===== src/rtl/lc3b_mem_arbiter.sv =====
// Shares one physical-memory port between the LC-3b I-cache and D-cache.
// Line transfers are serialized by a 3-state FSM with round-robin tie-break.
module lc3b_mem_arbiter #(
  parameter int ADDR_W = 16,
  parameter int LINE_W = 128
) (
  input  logic              clk,
  input  logic              reset,
  input  logic              i_read,
  input  logic [ADDR_W-1:0] i_address,
  output logic [LINE_W-1:0] i_rdata,
  output logic              i_resp,
  input  logic              d_read,
  input  logic              d_write,
  input  logic [ADDR_W-1:0] d_address,
  input  logic [LINE_W-1:0] d_wdata,
  output logic [LINE_W-1:0] d_rdata,
  output logic              d_resp,
  output logic              pmem_read,
  output logic              pmem_write,
  output logic [ADDR_W-1:0] pmem_address,
  output logic [LINE_W-1:0] pmem_wdata,
  input  logic [LINE_W-1:0] pmem_rdata,
  input  logic              pmem_resp,
  input  logic              stat_clear,
  output logic [15:0]       i_wait_cnt,
  output logic [15:0]       d_wait_cnt
);

  typedef enum logic [1:0] {
    ST_IDLE    = 2'd0,
    ST_SERVE_I = 2'd1,
    ST_SERVE_D = 2'd2
  } state_t;

  state_t              r_state;
  logic                r_last_grant_d;
  logic                r_pmem_read;
  logic                r_pmem_write;
  logic [ADDR_W-1:0]   r_pmem_address;
  logic [LINE_W-1:0]   r_pmem_wdata;
  logic [15:0]         r_i_wait_cnt;
  logic [15:0]         r_d_wait_cnt;

  logic w_i_req;
  logic w_d_req;
  logic w_grant_d;
  logic w_grant_i;
  logic w_i_waiting;
  logic w_d_waiting;

  assign w_i_req = i_read;
  assign w_d_req = d_read | d_write;

  // On a tie the port that did not win last time is granted.
  assign w_grant_d = w_d_req & (~w_i_req | ~r_last_grant_d);
  assign w_grant_i = w_i_req & ~w_grant_d;

  assign w_i_waiting = w_i_req & (r_state != ST_SERVE_I);
  assign w_d_waiting = w_d_req & (r_state != ST_SERVE_D);

  always_ff @(posedge clk or posedge reset) begin
    if (reset) begin
      r_state        <= ST_IDLE;
      r_last_grant_d <= 1'b0;
      r_pmem_read    <= 1'b0;
      r_pmem_write   <= 1'b0;
      r_pmem_address <= '0;
      r_pmem_wdata   <= '0;
    end else begin
      case (r_state)
        ST_IDLE: begin
          if (w_grant_d) begin
            r_state        <= ST_SERVE_D;
            r_last_grant_d <= 1'b1;
            r_pmem_address <= d_address;
            r_pmem_wdata   <= d_wdata;
            // Simultaneous read and write from the D-cache is a writeback.
            r_pmem_write   <= d_write;
            r_pmem_read    <= ~d_write;
          end else if (w_grant_i) begin
            r_state        <= ST_SERVE_I;
            r_last_grant_d <= 1'b0;
            r_pmem_address <= i_address;
            r_pmem_read    <= 1'b1;
            r_pmem_write   <= 1'b0;
          end
        end
        ST_SERVE_I, ST_SERVE_D: begin
          if (pmem_resp) begin
            r_state      <= ST_IDLE;
            r_pmem_read  <= 1'b0;
            r_pmem_write <= 1'b0;
          end
        end
        default: begin
          r_state      <= ST_IDLE;
          r_pmem_read  <= 1'b0;
          r_pmem_write <= 1'b0;
        end
      endcase
    end
  end

  always_ff @(posedge clk or posedge reset) begin
    if (reset) begin
      r_i_wait_cnt <= '0;
      r_d_wait_cnt <= '0;
    end else if (stat_clear) begin
      r_i_wait_cnt <= '0;
      r_d_wait_cnt <= '0;
    end else begin
      if (w_i_waiting && (r_i_wait_cnt != 16'hFFFF)) begin
        r_i_wait_cnt <= r_i_wait_cnt + 16'd1;
      end
      if (w_d_waiting && (r_d_wait_cnt != 16'hFFFF)) begin
        r_d_wait_cnt <= r_d_wait_cnt + 16'd1;
      end
    end
  end

  // Completion is routed straight through so the cache sees it in the pmem_resp cycle.
  assign i_resp       = (r_state == ST_SERVE_I) & pmem_resp;
  assign d_resp       = (r_state == ST_SERVE_D) & pmem_resp;
  assign i_rdata      = pmem_rdata;
  assign d_rdata      = pmem_rdata;
  assign pmem_read    = r_pmem_read;
  assign pmem_write   = r_pmem_write;
  assign pmem_address = r_pmem_address;
  assign pmem_wdata   = r_pmem_wdata;
  assign i_wait_cnt   = r_i_wait_cnt;
  assign d_wait_cnt   = r_d_wait_cnt;

endmodule


===== config.mk =====
export PLATFORM = ihp-sg13g2
export DESIGN_NAME = lc3b_mem_arbiter
export DESIGN_NICKNAME = d
export VERILOG_FILES = /design/src/rtl/lc3b_mem_arbiter.sv
export SDC_FILE = /design/constraint.sdc
export NUM_CORES = 1
export LEC_CHECK = 0
export BUFFER_PORTS_ARGS = -buffer_cell sg13g2_buf_2
export CAP_MARGIN = 20
export CORE_AREA = 20 20 231 234
export CTS_CLUSTER_SIZE = 8
export DETAILED_ROUTE_END_ITERATION = 10
export DIE_AREA = 0 0 251 254
export PLACE_DENSITY = 0.71
export SETUP_SLACK_MARGIN = 0.3
export SYNTH_ARGS = -nofsm -noshare
export SYNTH_HDL_FRONTEND = slang
export SYNTH_SLANG_ARGS = --single-unit

===== constraint.sdc =====
create_clock -name clk -period 11.8 [get_ports clk]
set_input_delay 1.77 -clock clk [delete_from_list [all_inputs] [get_ports clk]]
set_output_delay 1.77 -clock clk [all_outputs]
set_load 0.02 [all_outputs]

## Yosys cells after proc, flatten, opt, wreduce, memory -nomap -nowiden

Cells that the tools add are included.

- Output and inout bits: 436
- Bits of input ports: 295
- Logic and storage cells: 58
- Flip-flop bits (word level): 181

- Add/subtract/negate cells: 2
- Reductions and logical operators: 10
- Muxes and demuxes: 18
- Bitwise operators: 12
- Equality and inequality tests: 8

Operators with widths:

| operator | count |
|---|---|
| 16-bit two-way mux | 6 |
| 16-bit by 1-bit adder with 16-bit output (second input constant) | 2 |
| 16-bit != test (second input constant) | 2 |
| 1-bit AND | 6 |
| 1-bit two-way mux | 6 |
| 2-bit two-way mux | 3 |
| 2-bit AND reduction | 3 |
| 2-bit nonzero test | 3 |
| 2-bit != test (second input constant) | 2 |
| 1-bit inverter | 4 |
| 1-bit case mux with 2 select lines | 2 |
| 2-bit case mux with 2 select lines | 1 |
| 3-bit != test (second input constant) | 1 |
| 2-bit by 1-bit == test with 1-bit output (second input constant) | 1 |
| 2-bit == test (second input constant) | 1 |
| 1-bit logical AND | 2 |
| 2-bit logical NOT | 1 |
| 2-bit by 1-bit != test with 1-bit output (second input constant) | 1 |
| 1-bit bitwise OR | 2 |
| 2-bit OR reduction | 1 |

## Depth between registers and ports, before layout

Gate-level depths: netlist of run 1.

- Depth after elaboration: 8
- Gate-level depth with buffers: 8
- Depth with buffers taken out: 4

## Worst setup path after synthesis of run 1

Ideal clock, no wire load.

- Path kind: input to output
- From: in pmem_resp
- To: out d_resp
- Setup slack: 8.080 ns
- Buffers on the path: 0
- Stages: 2
- Arrival time: 1.950 ns
- Required time: 10.030 ns
- Cells stage by stage: inv_1 -> nor2_1

- Cells in the longest elaborated chain, start to end: 1

RTL lines:

| what | line | text |
|---|---|---|
| from (decl) | 24 | `input logic pmem_resp,` |
| 1-bit AND | 124 | `assign d_resp = (r_state == ST_SERVE_D) & pmem_resp;` |
| to (decl) | 18 | `output logic d_resp,` |

No other way between the ends.

## Worst setup path in the final report of run 1

- From: in pmem_resp
- To: out i_resp

- Cells in the longest elaborated chain, start to end: 1

RTL lines:

| what | line | text |
|---|---|---|
| 1-bit AND | 123 | `assign i_resp = (r_state == ST_SERVE_I) & pmem_resp;` |
| to (decl) | 12 | `output logic i_resp,` |

No other way between the ends.

==> results of run 1 <==
power by group through the flow:
stage / combinational, mW / clock, mW / sequential, mW
final: 0.739 / 0.614 / 1.28
after global routing: 0.786 / 0.647 / 1.30
after CTS: 0.744 / 0.621 / 1.28
after detailed placement: 0.739 / 0 / 1.28
after global placement: 0.735 / 0 / 1.28
after floorplan: 0.379 / 0 / 1.42
cells in the mapped netlist, drive strengths merged (5+ instances only):
| cell type | count |
|---|---|
| and4 | 5 |
| nand4 | 10 |
| buf | 296 |
| nor3 | 20 |
| nor2b | 9 |
| inv | 32 |
| nand2 | 6 |
| nor4 | 5 |
| nand3 | 23 |
| or2 | 6 |
| a221oi | 7 |
| a21oi | 18 |
| and3 | 9 |
| nor2 | 17 |
| a22oi | 17 |
| o21ai | 28 |
| mux2 | 135 |
| dfrbpq | 181 |
worst register-to-register path: stages (launching register included):
cell and delay (ns):
sg13g2_dfrbpq_1 0.20, sg13g2_nor2_1 0.12, sg13g2_and3_1 0.20, sg13g2_buf_1 0.18, sg13g2_buf_1 0.24, sg13g2_buf_1 0.25, sg13g2_buf_1 0.21, sg13g2_buf_1 0.25
sg13g2_mux2_1 0.21
per-layer routing:
| layer | track usage [%] | routed length, microns |
|---|---|---|
| Metal3 | 15.36 | 22430 |
| Metal5 | 0.02742 | 27 |
| Metal2 | 18.41 | 20580 |
| Metal4 | 0.4378 | 685 |
worst paths after layout:
check | to
worst max-delay path | i_resp
worst min-delay path | pmem_read$_DFFE_PP0P_
worst max register to register | pmem_wdata[113]$_DFFE_PP0P_
worst min register to register | pmem_read$_DFFE_PP0P_
max in group asynchronous | pmem_wdata[3]$_DFFE_PP0P_
min in group asynchronous | pmem_wdata[86]$_DFFE_PP0P_
registers in the layout, indices dropped and copies added (netlist names):
register,cells
pmem_write,1
pmem_read,1
pmem_wdata,128
i_wait_cnt,16
d_wait_cnt,16
r_state,2
pmem_address,16
r_last_grant_d,1
logic make-up after synthesis:
logic type,after synthesis,share of synthesized area [%]
AO/OA/AOI/OAI,73,4.650
buffers and inverters,328,16.80
flip-flops,181,55.61
multiplexers,135,15.36
AND/OR/NAND/NOR,121,7.579
through the flow:
step	setup WS (ns)	cells	hold slack, ns	area, sq um
floorplan	6.749	838	0.2915	15940
global placement	7.934	953	0.2787	17050
detailed placement	7.944	953	0.2884	17050
CTS	7.945	1013	0.2976	18620
global route	7.915	1013	0.3221	18620
finish	7.952	1013	0.2929	18620
final cells by class:
| class | count | area share (%) |
|---|---|---|
| clock inverter | 11 | 0.3216 |
| timing repair buffer | 411 | 19.40 |
| inverter | 32 | 0.9357 |
| multi-input combinational | 329 | 23.64 |
| sequential | 181 | 47.63 |
| clock buffer | 49 | 8.080 |
==> parameters.txt, run 1 <==
Parameter                              Value

Status
  Outcome ... complete, but fails checks
  Violations in the final reports ... fanout limit

Worst setup path
  Path depth of the worst reg2reg path ... 8
  Startpoint of the worst register-to-register path ... r_state[1]$_DFFE_PP0P_
  Kind of start point of the critical path ... input pin
  Count of buffering cells on the critical path with inverters included ... 3
  Arrival time at the worst endpoint ... 2.08 ns
  FF-to-FF setup slack ... 9.82 ns
  List of cells traversed by the critical path ... buf_2 > inv_1 > nor2_1 > buf_2
  Critical path's largest stage delay ... 0.12 ns
  Depth of the critical timing path with buffers and inverters included ... 4
  Crit Path Class ... input pin to output port
  Worst-path cell with the longest stage delay ... sg13g2_buf_2
  CP Capture Type ... output port
  Critical Path RT ... 10.03 ns
  Most frequent cell on the critical path ... sg13g2_buf_2
  Delay-heaviest family, CP ... buffers and inverters
  Crit path from ... pmem_resp
  Worst Path Max Fanout ... 5

Timing
  Total count of hold-check failures in the final report ... 0
  Actual slew at the worst max-slew pin ... 0.4247 ns
  Fin Clk Skew ... 0.005416 ns
  Max transition margin ... 83.06%
  Number of setup violations in the final report ... 0
  Max-slew violation count ... 0
  RSZ-0062 raised after global routing ... no
  Final cycle utilization of the critical path ... 32.61%
  Pins over their fanout limit ... 1
  Aggregate negative setup slack ... 0 ns
  Post-route minimum period ... 3.848 ns
  Max frequency ... 259.9 MHz

Cells and area
  Diode count ... 0
  Most common cell after layout, fill and taps aside ... sg13g2_buf_2
  Most used cells in the layout excluding fill and tap cells ... 346 x sg13g2_buf_2, 181 x sg13g2_dfrbpq_1, 135 x sg13g2_mux2_1, 65 x sg13g2_buf_1, 43 x sg13g2_inv_1
  Filler Cells Inserted ... 2533
  Post-layout net count ... 1299
  Fraction of layout cells with a size suffix above 1 ... 39.78%
  Sequential cell area ... 8867 sq um
  Core occupancy in the finished layout ... 42.49%
  Growth of design area from synthesis to finish ... 16.75%
  Area taken by multi-input logic gates ... 4400 sq um

Power and ir drop
  Leakage power ... 1723 nW
  Power share of the sequential group ... 48.6%
  Net Switching ... 0.6883 mW
  Worst ir drop on vdd ... 0.002049 V
  Clock power frac ... 23.3%
  Power density relative to cell area ... 141.3 nW/um^2
  Switching power share of the total ... 26.16%
  Post-layout total power ... 2.631 mW
  Internal ... 1.941 mW
  Combinational fraction of design power ... 28.1%

Global route
  Pin count of the biggest net entering global routing ... 17
  Gr usage total ... 8.497%
  Number of antenna violations at the first check in global routing ... 0
  Via count of the first global-routing pass ... 6713
  Remaining global-route overflow ... 0
  Wire length of the first global-routing pass ... 59.39 mm

Detailed routing
  Remaining routing DRC violations ... 0
  Number of violations reported at the end of detailed-routing iteration 0 ... 259
  Final routed wire length divided by cell count ... 43.16 microns
  WL final ... 43.72 mm
  Number of iterations in the first detailed-routing pass ... 4
  Vias per cell ... 6.242
  Post-detailed-route count of antenna-violating nets ... 0
  Via total after detailed routing ... 6323

Synth
  Combined area of all synthesized cells ... 15940 sq um
  Largest cells by area after synthesis ... sg13g2_dfrbpq_1 56%, sg13g2_mux2_1 15%, sg13g2_buf_1 12%, sg13g2_buf_8 2.8%, sg13g2_o21ai_1 1.6%
  Post-Synthesis Net Count ... 1133
  Avg Synthesized Cell Area ... 19.03 sq um
  Cells after Synth ... 838
  Number of warning messages in the yosys log ... 1
  Share of the synthesized area in the top cell type ... 55.61%
  Synthesized flop and latch total ... 181
  Largest area contributor in the netlist ... sg13g2_dfrbpq_1
  Distinct cell type count after synthesis ... 32
  Most used DFF post-synth ... sg13g2_dfrbpq_1
  Part of the Yosys area used for sequential elements ... 55.61%

Min path
  Launch point of the worst hold path ... pmem_read$_DFFE_PP0P_
  Hold-critical path depth ... 2
  Worst min-delay path category ... flop to flop

Clock tree
  Number of CTS-inserted buffers ... 49
  Number of clock sinks ... 181
  Clock transition at path regs ... 0.03 ns
  Post-CTS Hold Buffers ... 0
  Buffer levels on the longest clock path ... 3
  Setup fix buffers added after clock tree synthesis ... 0
  Resize count post-CTS ... 0
  Clock tree from TritonCTS ... done
  CTS Root Buffer Type ... sg13g2_buf_8
  Clock insertion delay at the later pin of the skew report ... 0.37 ns
  CTS H-tree depth ... 5

Placed design
  Final weighted congestion in routability-driven placement ... 0.6219
  Port Buffer Count ... 346
  Detailed placement HPWL ... 36.27 mm

Floorplanning
  Area of the core region ... 43810 sq um
  Count of standard-cell rows ... 55
  Count of pins on the block boundary ... 731
  Overall die height ... 254 microns
  Die width ... 251 microns
  Initial core utilization ... 36.40%
  Area of the die ... 63750 sq um
  Tapcell count ... 0

Flow run
  Max_cap viols ... 0
No activity file was read; power rests on OpenSTA's default activity.
==> run 2: changes to the inputs <==
--- a/config.mk
+++ b/config.mk
@@ -7,11 +7,11 @@
 export LEC_CHECK = 0
 export BUFFER_PORTS_ARGS = -buffer_cell sg13g2_buf_2
 export CAP_MARGIN = 20
-export CORE_AREA = 20 20 231 234
+export CORE_AREA = 20 20 230 233
 export CTS_CLUSTER_SIZE = 8
 export DETAILED_ROUTE_END_ITERATION = 10
-export DIE_AREA = 0 0 251 254
-export PLACE_DENSITY = 0.71
+export DIE_AREA = 0 0 250 253
+export PLACE_DENSITY = 0.75
 export SETUP_SLACK_MARGIN = 0.3
 export SYNTH_ARGS = -nofsm -noshare
 export SYNTH_HDL_FRONTEND = slang
==> constraint.sdc (replaced) <==
create_clock -name clk -period 3.11 [get_ports clk]
set_input_delay 0.4665 -clock clk [delete_from_list [all_inputs] [get_ports clk]]
set_output_delay 0.4665 -clock clk [all_outputs]
set_load 0.02 [all_outputs]
==> parameters.txt, run 2 (synthesized netlist as in run 1, its figures left out) <==
Parameter                              Value

Worst setup path
  Critical path's largest stage delay ... 0.32 ns (+0.20 ns)
  Arrival time at the worst endpoint ... 1.87 ns (-0.21 ns)
  Most frequent cell on the critical path ... sg13g2_buf_1
  Kind of start point of the critical path ... input pin
  Worst-path cell with the longest stage delay ... sg13g2_and3_1
  CP Capture Type ... flop
  Delay-heaviest family, CP ... buffers and inverters
  List of cells traversed by the critical path ... buf_2 > or2_1 > and3_1 > buf_1 > buf_1 > buf_1 > a22oi_1 > o21ai_1
  Worst Path Max Fanout ... 8 (+3)
  Count of buffering cells on the critical path with inverters included ... 4 (+1)
  Crit Path Class ... input pin to flop
  Critical Path RT ... 3.33 ns (-6.70 ns)

Timing
  Total count of hold-check failures in the final report ... 0 (unchanged)
  Pins over their fanout limit ... 1 (unchanged)
  Post-route setup slack ... 1.468 ns (-6.484 ns)
  Aggregate negative setup slack ... 0 ns (unchanged)
  Actual slew at the worst max-slew pin ... 0.4215 ns (-0.003133 ns)
  Fin Clk Skew ... 0.008495 ns (+0.003078 ns)
  Max transition margin ... 83.19% (+0.12 points)
  RSZ-0062 raised after global routing ... no
  Max frequency ... 609.1 MHz
  Post-route minimum period ... 1.642 ns
  Max-slew violation count ... 0 (unchanged)
  Final cycle utilization of the critical path ... 52.79%
  Number of setup violations in the final report ... 0 (unchanged)

Floorplanning
  Initial core utilization ... 36.56% (+0.17 points)
  Tapcell count ... 0 (unchanged)
  Area of the core region ... 43610 sq um (-0.46%)
  Count of standard-cell rows ... 55 (unchanged)
  Die width ... 250 microns (-0.40%)
  Area of the die ... 63250 sq um (-0.79%)
  Overall die height ... 253 microns (-0.39%)
  Count of pins on the block boundary ... 731 (unchanged)

Cells and area
  Filler Cells Inserted ... 2539 (+0.24%)
  Fraction of layout cells with a size suffix above 1 ... 39.94% (+0.16 points)
  Final std cells w/o fill ... 1014 (+0.099%)
  Number of flip-flops in the largest register ... 128 (unchanged)
  Growth of design area from synthesis to finish ... 16.82% (about the same)
  Most common cell after layout, fill and taps aside ... sg13g2_buf_2
  Post-layout net count ... 1300 (+0.077%)
  Most used cells in the layout excluding fill and tap cells ... 347 x sg13g2_buf_2, 181 x sg13g2_dfrbpq_1, 135 x sg13g2_mux2_1, 65 x sg13g2_buf_1, 42 x sg13g2_inv_1
  Diode count ... 0 (unchanged)

Placed design
  Final weighted congestion in routability-driven placement ... 0.6452 (+3.7%)
  Detailed placement HPWL ... 38.34 mm (+5.7%)
  Placed cell count ... 954 (+0.10%)
  Worst slack, placed ... 1.071 ns (-6.873 ns)
  Port Buffer Count ... 346 (unchanged)

Clock tree
  CTS H-tree depth ... 5 (unchanged)
  Setup fix buffers added after clock tree synthesis ... 0 (unchanged)
  Post-CTS Hold Buffers ... 0 (unchanged)
  Number of clock sinks ... 181 (unchanged)
  Clock tree from TritonCTS ... done
  Buffer levels on the longest clock path ... 3 (unchanged)
  CTS Root Buffer Type ... sg13g2_buf_8
  Clock insertion delay at the later pin of the skew report ... 0.37 ns (about the same)
  Resize count post-CTS ... 0 (unchanged)
  Number of CTS-inserted buffers ... 49 (unchanged)
  Clock transition at path regs ... 0.03 ns (about the same)

Global route
  Remaining global-route overflow ... 0 (unchanged)
  Via count of the first global-routing pass ... 6944 (+3.4%)
  Gr usage total ... 9.151% (+0.65 points)
  Number of antenna violations at the first check in global routing ... 0 (unchanged)
  Wire length of the first global-routing pass ... 63.06 mm (+6.2%)
  Pin count of the biggest net entering global routing ... 17 (unchanged)

Detailed routing
  Number of violations reported at the end of detailed-routing iteration 0 ... 266 (+2.7%)
  Post-detailed-route count of antenna-violating nets ... 0 (unchanged)
  WL final ... 45.86 mm (+4.9%)
  Remaining routing DRC violations ... 0 (unchanged)
  Final routed wire length divided by cell count ... 45.22 microns (+4.8%)
  Via total after detailed routing ... 6323 (unchanged)
  Number of iterations in the first detailed-routing pass ... 4 (unchanged)
  Vias per cell ... 6.236 (about the same)

Status
  Violations in the final reports ... fanout limit
  Outcome ... complete, but fails checks

Flow run
  Max_cap viols ... 0 (unchanged)

Min path
  Worst min-delay path category ... input pin to flop

Power and ir drop
  Worst ir drop on vdd ... 0.009149 V (+350%)
  Leakage power ... 1708 nW (-0.88%)
  Power density relative to cell area ... 535.1 nW/um^2 (+280%)
## run 2: changes by cell type in the layout (fill, tap and decap cells not counted)
cell	before	now
sg13g2_buf_2	346	347
sg13g2_inv_1	43	42
sg13g2_inv_2	0	1
## run 2: layer usage
metal	vias up	global-route usage, %	wire length (microns)	part of all wire (%)
Metal1	3071	-	-	-
Metal2	3131	19.66	21420	47
Metal3	106	16.42	23280	51
Metal4	15	0.4889	774	1.7
Metal5	-	0.2857	379	0.83
## run 2: layout make-up
cell class	instances	area, sq um	area share, %
multi-input combinational	329	4400	23.62
sequential	181	8867	47.60
clock inverter	11	59.88	0.3214
clock buffer	49	1504	8.075
timing repair buffer	412	3620	19.43
inverter	32	176.0	0.9449
## run 2: report_power, final
part / total, mW / switching [mW] / internal, mW
logic: 2.81 / 1.49 / 1.32
clock network: 2.31 / 0.769 / 1.54
registers: 4.85 / 0.341 / 4.51
## run 2: worst register-to-register path, stage delays in order, from the launching register on
cell             delay (ns)
sg13g2_dfrbpq_1        0.20
sg13g2_nor2_1          0.11
sg13g2_and3_1          0.30
sg13g2_buf_1           0.25
sg13g2_buf_1           0.22
sg13g2_buf_1           0.21
sg13g2_a22oi_1         0.11
sg13g2_o21ai_1         0.06
## run 2: stage by stage
stage | power [mW] | cell area [sq um] | utilization (%) | hold WS [ns]
finish | 9.967 | 18630 | 42.71 | 0.2760
CTS | 10.03 | 18630 | 42.71 | 0.2486
global placement | 7.640 | 17060 | 39.13 | 0.2770
detailed placement | 7.685 | 17060 | 39.13 | 0.2802
global route | 10.36 | 18630 | 42.71 | 0.2432
floorplan | 6.798 | 15950 | - | 0.2915
## run 2: path summary, 6_finish.rpt
path / from / end / slack (ns) / depth (start not counted)
max in group asynchronous: reset / pmem_address[13]$_DFFE_PP0P_ / 1.82 / 6
worst max-delay path: d_write / pmem_address[7]$_DFFE_PP0P_ / 1.47 / 8
worst min-delay path: i_address[3] / pmem_address[3]$_DFFE_PP0P_ / 0.28 / 3
min in group asynchronous: reset / pmem_wdata[49]$_DFFE_PP0P_ / 0.51 / 3
worst min register to register: pmem_read$_DFFE_PP0P_ / pmem_read$_DFFE_PP0P_ / 0.28 / 2
worst max register to register: r_state[1]$_DFFE_PP0P_ / pmem_address[7]$_DFFE_PP0P_ / 1.50 / 7
==> run 3: changes to the inputs <==
--- a/config.mk
+++ b/config.mk
@@ -7,11 +7,11 @@
 export LEC_CHECK = 0
 export BUFFER_PORTS_ARGS = -buffer_cell sg13g2_buf_2
 export CAP_MARGIN = 20
-export CORE_AREA = 20 20 230 233
+export CORE_AREA = 20 20 232 235
 export CTS_CLUSTER_SIZE = 8
 export DETAILED_ROUTE_END_ITERATION = 10
-export DIE_AREA = 0 0 250 253
-export PLACE_DENSITY = 0.75
+export DIE_AREA = 0 0 252 255
+export PLACE_DENSITY = 0.71
 export SETUP_SLACK_MARGIN = 0.3
 export SYNTH_ARGS = -nofsm -noshare
 export SYNTH_HDL_FRONTEND = slang
==> constraint.sdc (replaced) <==
create_clock -name clk -period 1.6 [get_ports clk]
set_input_delay 0.24 -clock clk [delete_from_list [all_inputs] [get_ports clk]]
set_output_delay 0.24 -clock clk [all_outputs]
set_load 0.02 [all_outputs]
==> parameters.txt, run 3 (synthesized netlist as in run 1, its figures left out) <==
Parameter                              Value

Status
  Outcome ... complete, but fails checks
  Violations in the final reports ... fanout limit

Worst setup path
  Worst-path cell with the longest stage delay ... sg13g2_dfrbpq_1
  FF-to-FF setup slack ... 0.36 ns (-1.14 ns)
  Crit Path Class ... flop to output port
  Worst Path Max Fanout ... 5 (-3)
  Arrival time at the worst endpoint ... 1.01 ns (-0.86 ns)
  Most frequent cell on the critical path ... sg13g2_buf_2
  Startpoint of the worst register-to-register path ... d_wait_cnt[0]$_DFFE_PP0P_
  List of cells traversed by the critical path ... nand2b_1 > buf_2 > nor2_1 > buf_2
  Crit path from ... r_state[1]$_DFFE_PP0P_
  Critical path's largest stage delay ... 0.21 ns (-0.11 ns)
  Path depth of the worst reg2reg path ... 5 (-2)
  Critical register-to-register path endpoint ... d_wait_cnt[13]$_DFFE_PP0P_
  Critical Path RT ... 1.36 ns (-1.97 ns)
  Kind of start point of the critical path ... flop
  CP Capture Type ... output port

Power and ir drop
  Switching power share of the total ... 26.00% (-0.052 points)
  Post-layout total power ... 19.53 mW (+96%)
  Net Switching ... 5.078 mW (+96%)
  Clock power frac ... 23.1% (about the same)
  Internal ... 14.45 mW (+96%)
  Power share of the sequential group ... 48.2% (-0.5 points)
  Combinational fraction of design power ... 28.7% (+0.5 points)
  Leakage power ... 1758 nW (+3.0%)
  Power density relative to cell area ... 1023 nW/um^2 (+91%)
  Worst ir drop on vdd ... 0.01608 V (+76%)

Clock tree
  Buffer levels on the longest clock path ... 3 (unchanged)
  Number of clock sinks ... 181 (unchanged)
  CTS Root Buffer Type ... sg13g2_buf_8
  Clock insertion delay at the later pin of the skew report ... 0.38 ns (about the same)
  Clock transition at path regs ... 0.03 ns (about the same)
  Clock tree from TritonCTS ... done
  Number of CTS-inserted buffers ... 49 (unchanged)
  CTS H-tree depth ... 5 (unchanged)

Floorplanning
  Tapcell count ... 0 (unchanged)
  Count of pins on the block boundary ... 731 (unchanged)
  Overall die height ... 255 microns (+0.79%)
  Initial core utilization ... 35.58% (-0.98 points)
  Count of standard-cell rows ... 56 (+1.8%)
  Die width ... 252 microns (+0.80%)
  Area of the die ... 64260 sq um (+1.6%)
  Area of the core region ... 44810 sq um (+2.8%)

Detailed routing
  Post-detailed-route count of antenna-violating nets ... 0 (unchanged)
  Remaining routing DRC violations ... 0 (unchanged)
  Number of violations reported at the end of detailed-routing iteration 0 ... 281 (+5.6%)
  Vias per cell ... 6.155 (-1.3%)
  Via total after detailed routing ... 6444 (+1.9%)
  WL final ... 44.39 mm (-3.2%)
  Final routed wire length divided by cell count ... 42.39 microns (-6.3%)
  Number of iterations in the first detailed-routing pass ... 4 (unchanged)

Timing
  Final cycle utilization of the critical path ... 78.38%
  Pins over their fanout limit ... 1 (unchanged)
  Post-route minimum period ... 1.254 ns
  RSZ-0062 raised after global routing ... yes
  Max frequency ... 797.4 MHz
  Aggregate negative setup slack ... 0 ns (unchanged)
  Actual slew at the worst max-slew pin ... 0.2813 ns (-0.1402 ns)
  Number of setup violations in the final report ... 0 (unchanged)
  Total count of hold-check failures in the final report ... 0 (unchanged)
  Max-slew violation count ... 0 (unchanged)
  Max transition margin ... 88.78% (+5.6 points)
  Fin Clk Skew ... 0.01506 ns (+0.006567 ns)
  Final hold slack ... 0.04231 ns (-0.2336 ns)

Cells and area
  Fraction of layout cells with a size suffix above 1 ... 41.45% (+1.5 points)
  Filler Cells Inserted ... 2623 (+3.3%)
  Most common cell after layout, fill and taps aside ... sg13g2_buf_2
  Diode count ... 0 (unchanged)
  Core occupancy in the finished layout ... 42.63% (-0.082 points)
  Post-layout net count ... 1333 (+2.5%)
  Most used cells in the layout excluding fill and tap cells ... 368 x sg13g2_buf_2, 181 x sg13g2_dfrbpq_1, 135 x sg13g2_mux2_1, 58 x sg13g2_buf_1, 42 x sg13g2_inv_1
  Number of flip-flops in the largest register ... 128 (unchanged)
  Growth of design area from synthesis to finish ... 19.80%

Global route
  Via count of the first global-routing pass ... 6942 (-0.029%)
  Remaining global-route overflow ... 0 (unchanged)
  Gr usage total ... 8.746% (-0.40 points)
  Pin count of the biggest net entering global routing ... 17 (unchanged)
  Number of antenna violations at the first check in global routing ... 0 (unchanged)
  Wire length of the first global-routing pass ... 61.26 mm (-2.9%)

Min path
  Launch point of the worst hold path ... i_address[14]
  Worst min-delay path category ... input pin to flop
  End point of the most critical hold path ... pmem_address[14]$_DFFE_PP0P_
  Hold-critical path depth ... 3 (unchanged)

Placed design
  Port Buffer Count ... 346 (unchanged)
  Detailed placement HPWL ... 36.52 mm (-4.7%)
  Final weighted congestion in routability-driven placement ... 0.6570 (+1.8%)

Flow run
  Max_cap viols ... 0 (unchanged)
## run 3: critical path: cells and delay by family, from the launching register on
family,cells,cell delay [ns]
buffers and inverters,2,0.24
and+or+nand+nor,2,0.20
DFF,1,0.21
## run 3: worst max path at each step
stage                                        endpoint  slack (ns)  cells past startpoint
after floorplan             d_wait_cnt[0]$_DFFE_PP0P_        0.36                      1
after global routing                           d_resp        0.26                      4
after CTS                  pmem_wdata[61]$_DFFE_PP0P_        0.31                      6
final                                          d_resp        0.35                      4
after detailed placement   pmem_wdata[61]$_DFFE_PP0P_        0.14                      7
after global placement    pmem_address[1]$_DFFE_PP0P_        0.18                      6
## run 3: repair_timing
item | CTS | global route
setup buffers | 1 | 5
pin swaps | 0 | 3
resized for setup | 1 | 6
hold endpoints to repair | 0 | 11
setup endpoints to repair | 2 | 33
hold buffers | 0 | 11
gates cloned | 0 | 0
## run 3: metal layers
metal,vias up,GRT usage [%],wire length [microns]
Metal5,-,0,0
Metal4,0,0.5174,945
Metal3,126,16.52,23310
Metal2,3186,18.07,20130
Metal1,3132,-,-
## run 3: power by group through the flow
stage / clock [mW] / combinational [mW] / sequential (mW)
finish: 4.52 / 5.60 / 9.41
global route: 4.80 / 5.95 / 9.56
CTS: 4.59 / 5.61 / 9.42
detailed placement: 0 / 5.56 / 9.46
global placement: 0 / 5.49 / 9.44
floorplan: 0 / 2.80 / 10.4
## run 3: cell type report
type                    instances  area (sq um)  share of cell area [%]
clock buffers                  49          1504                   7.874
clock inverters                11         59.88                  0.3134
inverters                      32         179.6                  0.9404
multi-input cells             329          4400                   23.03
flip-flops and latches        181          8867                   46.42
repair buffers                445          4091                   21.42
## run 3: metrics by stage
stage | cell area [sq um] | cells | worst slack [ns]
global route | 19100 | 1047 | 0.2603
finish | 19100 | 1047 | 0.3459
CTS | 18840 | 1031 | 0.3114
global placement | 17270 | 970 | 0.1763
detailed placement | 17270 | 970 | 0.1367
floorplan | 15950 | 838 | 0.3595
